--- src/rtl/apb_ram_pkg.sv ---
// Shared types and elaboration-time helpers for the APB RAM completer.
// Width helpers stay valid for degenerate sizes such as one byte lane or DEPTH=1.
package apb_ram_pkg;

  typedef enum logic [0:0] {
    IDLE   = 1'b0,
    ACCESS = 1'b1
  } apb_state_e;

  // A $clog2 that never returns 0, so it can size a vector.
  function automatic int clog2_safe(input int n);
    return (n <= 1) ? 1 : $clog2(n);
  endfunction

  function automatic int bytes_of(input int data_width);
    return data_width / 8;
  endfunction

  // Number of paddr bits that select a byte within one word.
  function automatic int offset_bits(input int data_width);
    return (data_width <= 8) ? 0 : $clog2(data_width / 8);
  endfunction

endpackage

--- src/rtl/apb_ram_bytemem.sv ---
// DEPTH x DATA_WIDTH storage with per-byte write enables and a registered read port.
// Contents are never reset; only the read register can be cleared.
module apb_ram_bytemem
  import apb_ram_pkg::*;
#(
  parameter int DATA_WIDTH = 32,
  parameter int DEPTH      = 64,
  parameter int IDX_W      = 6
) (
  input  logic                      clk,
  input  logic [DATA_WIDTH/8-1:0]   be,
  input  logic [IDX_W-1:0]          waddr,
  input  logic [DATA_WIDTH-1:0]     wdata,
  input  logic                      re,
  input  logic                      clr,
  input  logic [IDX_W-1:0]          raddr,
  output logic [DATA_WIDTH-1:0]     rdata
);

  localparam int BYTES = bytes_of(DATA_WIDTH);

  logic [DATA_WIDTH-1:0] mem [DEPTH];

  always_ff @(posedge clk) begin
    for (int b = 0; b < BYTES; b++) begin
      if (be[b]) begin
        mem[waddr][8*b +: 8] <= wdata[8*b +: 8];
      end
    end
  end

  // clr wins over re so a bad read address returns zero instead of stale data.
  always_ff @(posedge clk) begin
    if (clr) begin
      rdata <= '0;
    end else if (re) begin
      rdata <= mem[raddr];
    end
  end

endmodule

--- src/rtl/apb_ram_slave.sv ---
// APB4 completer in front of a byte-strobed RAM: FSM, wait counter, address decode
// and error response. Storage lives in apb_ram_bytemem.
module apb_ram_slave
  import apb_ram_pkg::*;
#(
  parameter int ADDR_WIDTH  = 32,
  parameter int DATA_WIDTH  = 32,
  parameter int DEPTH       = 64,
  parameter int WAIT_STATES = 0
) (
  input  logic                      pclk,
  input  logic                      preset,
  input  logic                      psel,
  input  logic                      penable,
  input  logic                      pwrite,
  input  logic [ADDR_WIDTH-1:0]     paddr,
  input  logic [DATA_WIDTH-1:0]     pwdata,
  input  logic [DATA_WIDTH/8-1:0]   pstrb,
  output logic [DATA_WIDTH-1:0]     prdata,
  output logic                      pready,
  output logic                      pslverr
);

  localparam int BYTES = bytes_of(DATA_WIDTH);
  localparam int OFF_W = offset_bits(DATA_WIDTH);
  localparam int IDX_W = clog2_safe(DEPTH);

  apb_state_e            state;
  logic [3:0]            wait_cnt;
  logic                  err_q;
  logic                  write_q;
  logic [IDX_W-1:0]      idx_q;

  logic [ADDR_WIDTH-1:0] word_addr;
  logic                  misaligned;
  logic                  out_of_range;
  logic                  err_d;
  logic [IDX_W-1:0]      idx_d;
  logic                  setup;
  logic                  commit;
  logic [BYTES-1:0]      mem_be;
  logic                  mem_re;
  logic                  mem_clr;

  // Handshake: a transfer starts with a setup cycle (psel=1, penable=0) seen in IDLE,
  // then completes at the first edge of the access phase where psel, penable and pready
  // are all high; psel falling in ACCESS abandons it with no side effects.
  assign word_addr    = paddr >> OFF_W;
  assign misaligned   = (paddr & ADDR_WIDTH'(BYTES - 1)) != '0;
  assign out_of_range = 64'(word_addr) >= 64'(DEPTH);
  assign err_d        = misaligned | out_of_range;
  assign idx_d        = word_addr[IDX_W-1:0];

  assign setup   = (state == IDLE) && psel && !penable;
  assign pready  = (state == ACCESS) && (wait_cnt == 4'd0);
  assign pslverr = pready && err_q;
  assign commit  = (state == ACCESS) && psel && penable && pready
                   && write_q && !err_q && !preset;

  assign mem_be  = commit ? pstrb : '0;
  assign mem_re  = setup && !pwrite && !err_d && !preset;
  assign mem_clr = preset || (setup && !pwrite && err_d);

  always_ff @(posedge pclk) begin
    if (preset) begin
      state    <= IDLE;
      wait_cnt <= 4'd0;
      err_q    <= 1'b0;
      write_q  <= 1'b0;
      idx_q    <= '0;
    end else begin
      case (state)
        IDLE: begin
          if (setup) begin
            state    <= ACCESS;
            wait_cnt <= 4'(WAIT_STATES);
            err_q    <= err_d;
            write_q  <= pwrite;
            idx_q    <= idx_d;
          end
        end
        ACCESS: begin
          if (!psel || pready) begin
            state <= IDLE;
          end else if (penable && (wait_cnt != 4'd0)) begin
            wait_cnt <= wait_cnt - 4'd1;
          end
        end
      endcase
    end
  end

  apb_ram_bytemem #(
    .DATA_WIDTH (DATA_WIDTH),
    .DEPTH      (DEPTH),
    .IDX_W      (IDX_W)
  ) u_mem (
    .clk   (pclk),
    .be    (mem_be),
    .waddr (idx_q),
    .wdata (pwdata),
    .re    (mem_re),
    .clr   (mem_clr),
    .raddr (idx_d),
    .rdata (prdata)
  );

endmodule

--- config.mk ---
export PLATFORM = asap7
export DESIGN_NAME = apb_ram_slave
export DESIGN_NICKNAME = d
export VERILOG_FILES = /design/src/rtl/apb_ram_pkg.sv /design/src/rtl/apb_ram_bytemem.sv /design/src/rtl/apb_ram_slave.sv
export SDC_FILE = /design/constraint.sdc
export NUM_CORES = 2
export LEC_CHECK = 0
export BUFFER_PORTS_ARGS = -buffer_cell BUFx2_ASAP7_75t_R
export CAP_MARGIN = 15
export CORE_UTILIZATION = 30
export CORNER = WC
export DETAILED_ROUTE_END_ITERATION = 8
export GPL_TIMING_DRIVEN = 0
export PLACE_DENSITY_LB_ADDON = 0.08
export SYNTH_ARGS = -nofsm -noshare
export SYNTH_HDL_FRONTEND = slang
export SYNTH_SLANG_ARGS = --single-unit
--- constraint.sdc ---
# times in ps, capacitances in fF
create_clock -name pclk -period 620 [get_ports pclk]
set_input_delay 93 -clock pclk [delete_from_list [all_inputs] [get_ports pclk]]
set_output_delay 93 -clock pclk [all_outputs]
set_load 0.5 [all_outputs]
[Yosys cells after proc, flatten, opt, wreduce, memory -nomap -nowiden]
Memories as Yosys holds them, arrays and structs flattened. A register that Yosys moved wholly into a read port is not among the register bits.
Cells that the tools add are included.
Storage, ports and cells
  bits in registers: 13
  latch bits: 0
  bits in writable memories: 2048
  memory bits (read-only): 0
  input bits: 73
  output and inout port bits: 34
  logic and storage cells: 57
  memories kept: 1
Memory list
  u_mem.mem: words 64, width 32, rd ports 1, clocked after Yosys merged registers in 1, write ports 1, line apb_ram_bytemem.sv:22  | logic [DATA_WIDTH-1:0] mem [DEPTH];
Cells by class
  add/sub/neg operators: 1
  multipliers: 0
  div/mod/pow operators: 0
  magnitude comparators: 1
  equality and inequality tests: 3
  shifts and indexed selects: 0
  mux-type cells: 16
  bitwise operators: 2
  reductions and logical operators: 28
Operators by type and width (number)
  nonzero test 32 bit: 1
  >= comparator 30 x 7 -> 1 bit, second input constant: 1
  2-to-1 mux 4 bit: 4
  logical AND 1 bit: 15
  2-to-1 mux 1 bit: 10
  case mux 4 bit (2 select lines): 1
  zero test 1 bit: 6
  zero test 4 bit: 1
  inequality test 2 bit, second input constant: 2
  nonzero test 4 bit: 1
  subtractor 4 x 1 -> 4 bit, second input constant: 1
  AND reduction 3 bit: 1
  logical OR 1 bit: 2
  inequality test 2 x 1 -> 1 bit, second input constant: 1
  case mux 1 bit (2 select lines): 1
  AND reduction 2 bit: 1
  NOT 1 bit: 1
  bitwise OR 1 bit: 1

[Logic depth before layout (Yosys ltp)]
  depth after elaboration: 9
  mapped depth: 12

[Modules after synthesis]
A second synthesis with hierarchy kept.
Unflattened totals
  cell total of the unflattened synthesis: 10979
  area total of the unflattened synthesis: 1433.885 sq um
By module, submodules not included
  apb_ram_bytemem: times used 1, cells each 10883, area an instance 1422.614 sq um, sequential area each 606.528 sq um
  apb_ram_slave: times used 1, cells each 96, area an instance 11.270 sq um, sequential area each 3.791 sq um

[Worst setup path after synthesis]
No wires, ideal clock.
  kind: reg2reg
  start point: reg wait_cnt[0]
  end point: mem u_mem.mem[23][13]
  setup time: 28.3 ps
  arrival time: 515.1 ps
  slack: 76.5 ps
  stages on the path, launching flop included: 13
  path buffers: 5
  clock period less this slack: 543.5 ps
  path through: DFFHQNx1 AND3x1 AND3x1 BUFx6f AND3x1 BUFx6f NAND2x2 BUFx6f OR3x1 BUFx6f BUFx12f NAND2x1 OA21x2
Between the ends
  longest elaborated chain between the ends: 9
Ends and longest elaborated chain
  start: declaration: line apb_ram_slave.sv:29  | logic [3:0] wait_cnt;
  start signal: assignment: line apb_ram_slave.sv:76  | wait_cnt <= 4'(WAIT_STATES);
  start signal: assignment: line apb_ram_slave.sv:86  | wait_cnt <= wait_cnt - 4'd1;
  zero test 4 bit: line apb_ram_slave.sv:55  | assign pready = (state == ACCESS) && (wait_cnt == 4'd0);
  logical AND 1 bit: line apb_ram_slave.sv:55
  named net pready: line apb_ram_slave.sv:20  | output logic pready,
  logical AND 1 bit: line apb_ram_slave.sv:57  | assign commit = (state == ACCESS) && psel && penable && pready
  logical AND 1 bit (3 in series): line apb_ram_slave.sv:58  | && write_q && !err_q && !preset;
  2-to-1 mux 4 bit: line apb_ram_slave.sv:60  | assign mem_be = commit ? pstrb : '0;
  2-to-1 mux 1 bit: line apb_ram_bytemem.sv:26  | if (be[b]) begin
  2-to-1 mux 1 bit (not written as such): line apb_ram_bytemem.sv:27  | mem[waddr][8*b +: 8] <= wdata[8*b +: 8];
  end: declaration: line apb_ram_bytemem.sv:22
The timed path passes the listed nets, and every way through them passes these cells.

[Worst setup path in the final report]
  start point: in paddr[2]
  end point: reg u_mem.rdata[21], read port of u_mem.mem
Between the ends
  longest elaborated chain between the ends: 5
  elaborated cells on any way between the ends: 7
Ends and longest elaborated chain
  start: declaration: line apb_ram_slave.sv:16  | input logic [ADDR_WIDTH-1:0] paddr,
  >= comparator 30 x 7 -> 1 bit: line apb_ram_slave.sv:50  | assign out_of_range = 64'(word_addr) >= 64'(DEPTH);
  bitwise OR 1 bit: line apb_ram_slave.sv:51  | assign err_d = misaligned | out_of_range;
  zero test 1 bit: line apb_ram_slave.sv:61  | assign mem_re = setup && !pwrite && !err_d && !preset;
  logical AND 1 bit (2 in series): line apb_ram_slave.sv:61
  end: declaration: line apb_ram_bytemem.sv:17  | output logic [DATA_WIDTH-1:0] rdata
Several ways; a longest one is shown, not always the timed one.
A chain may end at the register's enable or synchronous reset.

==> impl_metrics.toml <==
[grt]
first_global_vias = 93768
grt_first_pass_wirelength_mm = 108
grtUsageTotal = 0.200
grt_max_degree = 22
grt-ovfl-total = 0

[yosys]
synthMostInstantiatedCell = "NAND2x1"
synth_compound_area_frac = 0.241
synth-simple-area-share = 0.231
synth.area.top_cells = "DFFHQNx1 (41%), NAND2x1 (15%), OA21x2 (12%)"
yosys.area.top_type = "DFFHQNx1"
ys.flop_type = "DFFHQNx1"
avgSynthCellArea_um2 = 0.133
synth_common_cells = "NAND2x1 (2,540), DFFHQNx1 (2,093), OA21x2 (1,724)"
syn-cell-area_um2 = 1480
synth_nets = 11230
synthArstFlopShare = 0
synth_xor_area_frac = 0.000216
synth_top_area_frac = 0.412
yosys.area_share.adder = 0
synth_comb_area_leader = "compound AO/OA/AOI/OAI gates"
ys_seq_area_frac = 0.412
ys_ff_latch = 2093
yosysWarningCount = 1
synthCells = 11157
yosysUniqueCellTypes = 39

[floorplanning]
die_y_um = 72.3
coreArea_um2 = 4930
rows = 260
die_x_um = 72.3
initial_utilization = 0.301
io_pins = 107
die_area_um2 = 5230

[layout]
area_delta_synth_final_pct = 10.2
layout.nets = 11733
drive_gt1_frac = 0.406
n_antenna_cell = 0
nFillCells = 22704

[sta]
setup_viol = 130
fin_crit_ps = 689
tightest_slew_ps = 338
finalHoldViolCount = 0
final_max_slew_viol_count = 8
clock_skew_ps = 22.6
fin_crit_sh = 1.11
clock.fmax_ghz = 1.45
rsz0062_at_grt = "yes"
holdWs_ps = 28.0
fin_ws_ps = -69.2
slew_headroom = -0.0577

[detailed_routing]
finalWirelength_mm = 91.7
wl_m4_mm = 14.8
routed.top_layer = "M7"
vias = 130465
avgViaCountPerCell = 10.4
ant_nets = 0
wl_m2_mm = 30.6
post-route-drc-count = 0
drt_iter0_drc = 2847
first_pass_iters = 5
wl_m3_mm = 41.0
wire_per_inst_um = 7.31

[cts]
htreeDepth = 4
cts_made_buffers = 140
cts_sinks = 2093
insertion_delay_ps = 183
root_buffer = "BUFx16f"
clk_pin_slew_ps = 21
tritoncts = "done"
cts_buffer_depth = 4

[critical_path]
arrival_ps = 845
worstRegToRegCells = 8
cp_max_fo = 10
ff2ff_setup_slack_ps = -29
r2r_start = "idx_q[0]"
r2r_end = "u_mem.mem[0][30]"
cp.required_ps = 776
cp-startpoint = "paddr[2]"
cp-start-kind = "input port"
crit_end = "u_mem.rdata[21]"
crit_path_end_kind = "flip-flop"
critPathKind = "in2reg"

[placed_design]
pre_cts_ws_ps = -372
hpwl_mm = 62.2
gp_congestion = 0.700
place.port_buffers = 72

[power]
leakagePower_nw = 24600
powerDensity_nw_per_um2 = 4450
ir_drop_mv = 3.12

[outcome]
violations = "max-slew violations, negative setup slack"
status = "finished with violations"

[job]
drv_cap = 0

[hold_path]
hold_path_class = "in2reg"
how the worst min path moves through the flow:
stage                        end        from  slack [ps]  cells after the start
2_1_floorplan            write_q     write_q          83                      1
5_1_grt        u_mem.mem[14][16]  pwdata[16]          19                      3
3_3_place_gp             write_q     write_q          87                      1
3_5_place_dp             write_q     write_q          87                      1
4_1_cts        u_mem.mem[10][16]  pwdata[16]        0.08                      3
6_report       u_mem.mem[11][16]  pwdata[16]          28                      3
sequential cells by signal, summed over array words and instances, names as in the netlist:
signal,flops
err_q,1
idx_q,6
state,1
u_mem.mem,2048
u_mem.rdata,32
wait_cnt,4
write_q,1
layout make-up:
type	count	area (um^2)	share of cell area
Timing Repair Buffer	369	38.6	0.0236
Sequential cell	2093	610	0.373
Multi-Input combinational cell	7280	710	0.435
Tap cell	782	22.8	0.0140
Inverter	580	25.4	0.0156
Buffer	1196	151	0.0923
Clock inverter	24	3.57	0.00219
Clock buffer	222	72.5	0.0444
layout by cell type, fill, tap and decap left out, types with 222 or more instances in the layout:
master,netlist,final
DFFHQNx1,2093,2093
NOR2x1,409,396
NAND2x1,2540,2396
BUFx3,94,267
BUFx12f,200,222
AND2x2,317,317
AO21x1,756,756
BUFx6f,266,348
BUFx2,644,661
OR3x1,275,267
OA21x2,1724,1724
OA211x2,586,586
INVx1,578,577
timing repair:
action | CTS | global route
setup buffers | 71 | 131
pin swaps | 13 | 14
gates cloned | 10 | 25
gates resized for setup | 252 | 344
endpoints found under the setup margin | 1514 | 721
hold buffers | 53 | 0
hold endpoints to repair | 134 | 0
power breakdown:
group | switching (W) | internal [W] | leakage [nW] | total (W)
sequential | 0.00000905 | 0.00315 | 6970 | 0.00317
clock | 0.00131 | 0.00205 | 1640 | 0.00336
combinational | 0.000564 | 0.000167 | 16000 | 0.000747
total | 0.00188 | 0.00537 | 24600 | 0.00728
layer usage:
layer  vias up  GRT usage
M6           8          0
M2       77262      0.401
M1       38060          -
M7           -          0
M5          84     0.0690
M3       13087      0.383
M4        1964      0.131
critical path: stages:
cell and delay (ps):
BUFx2 41, BUFx3 53, BUFx3 67, BUFx2 134
BUFx3 131, NAND2x1 28, OA211x2 65, OR4x1 67
AND4x1 47, OAI21x1 55, AOI21x1 25
stage by stage:
step	cells	instance area (um^2)	total power, W	setup TNS, ps	utilization
2_1_floorplan	11157	1480	0.00357	0	-
3_3_place_gp	12011	1510	0.00396	-23041	0.306
3_5_place_dp	12019	1510	0.00396	-24961	0.307
4_1_cts	12395	1610	0.00719	-377	0.326
5_1_grt	12546	1630	0.00731	-1413	0.331
6_report	12546	1630	0.00728	-1788	0.331
cell families after synthesis:
logic type                after synthesis
and+or+nand+nor                      3874
xor gates and xnor gates                2
DFF                                  2093
AOI/OAI and AO/OA                    3403
buffers and inverters                1785
(Power assumes the default switching activity.)
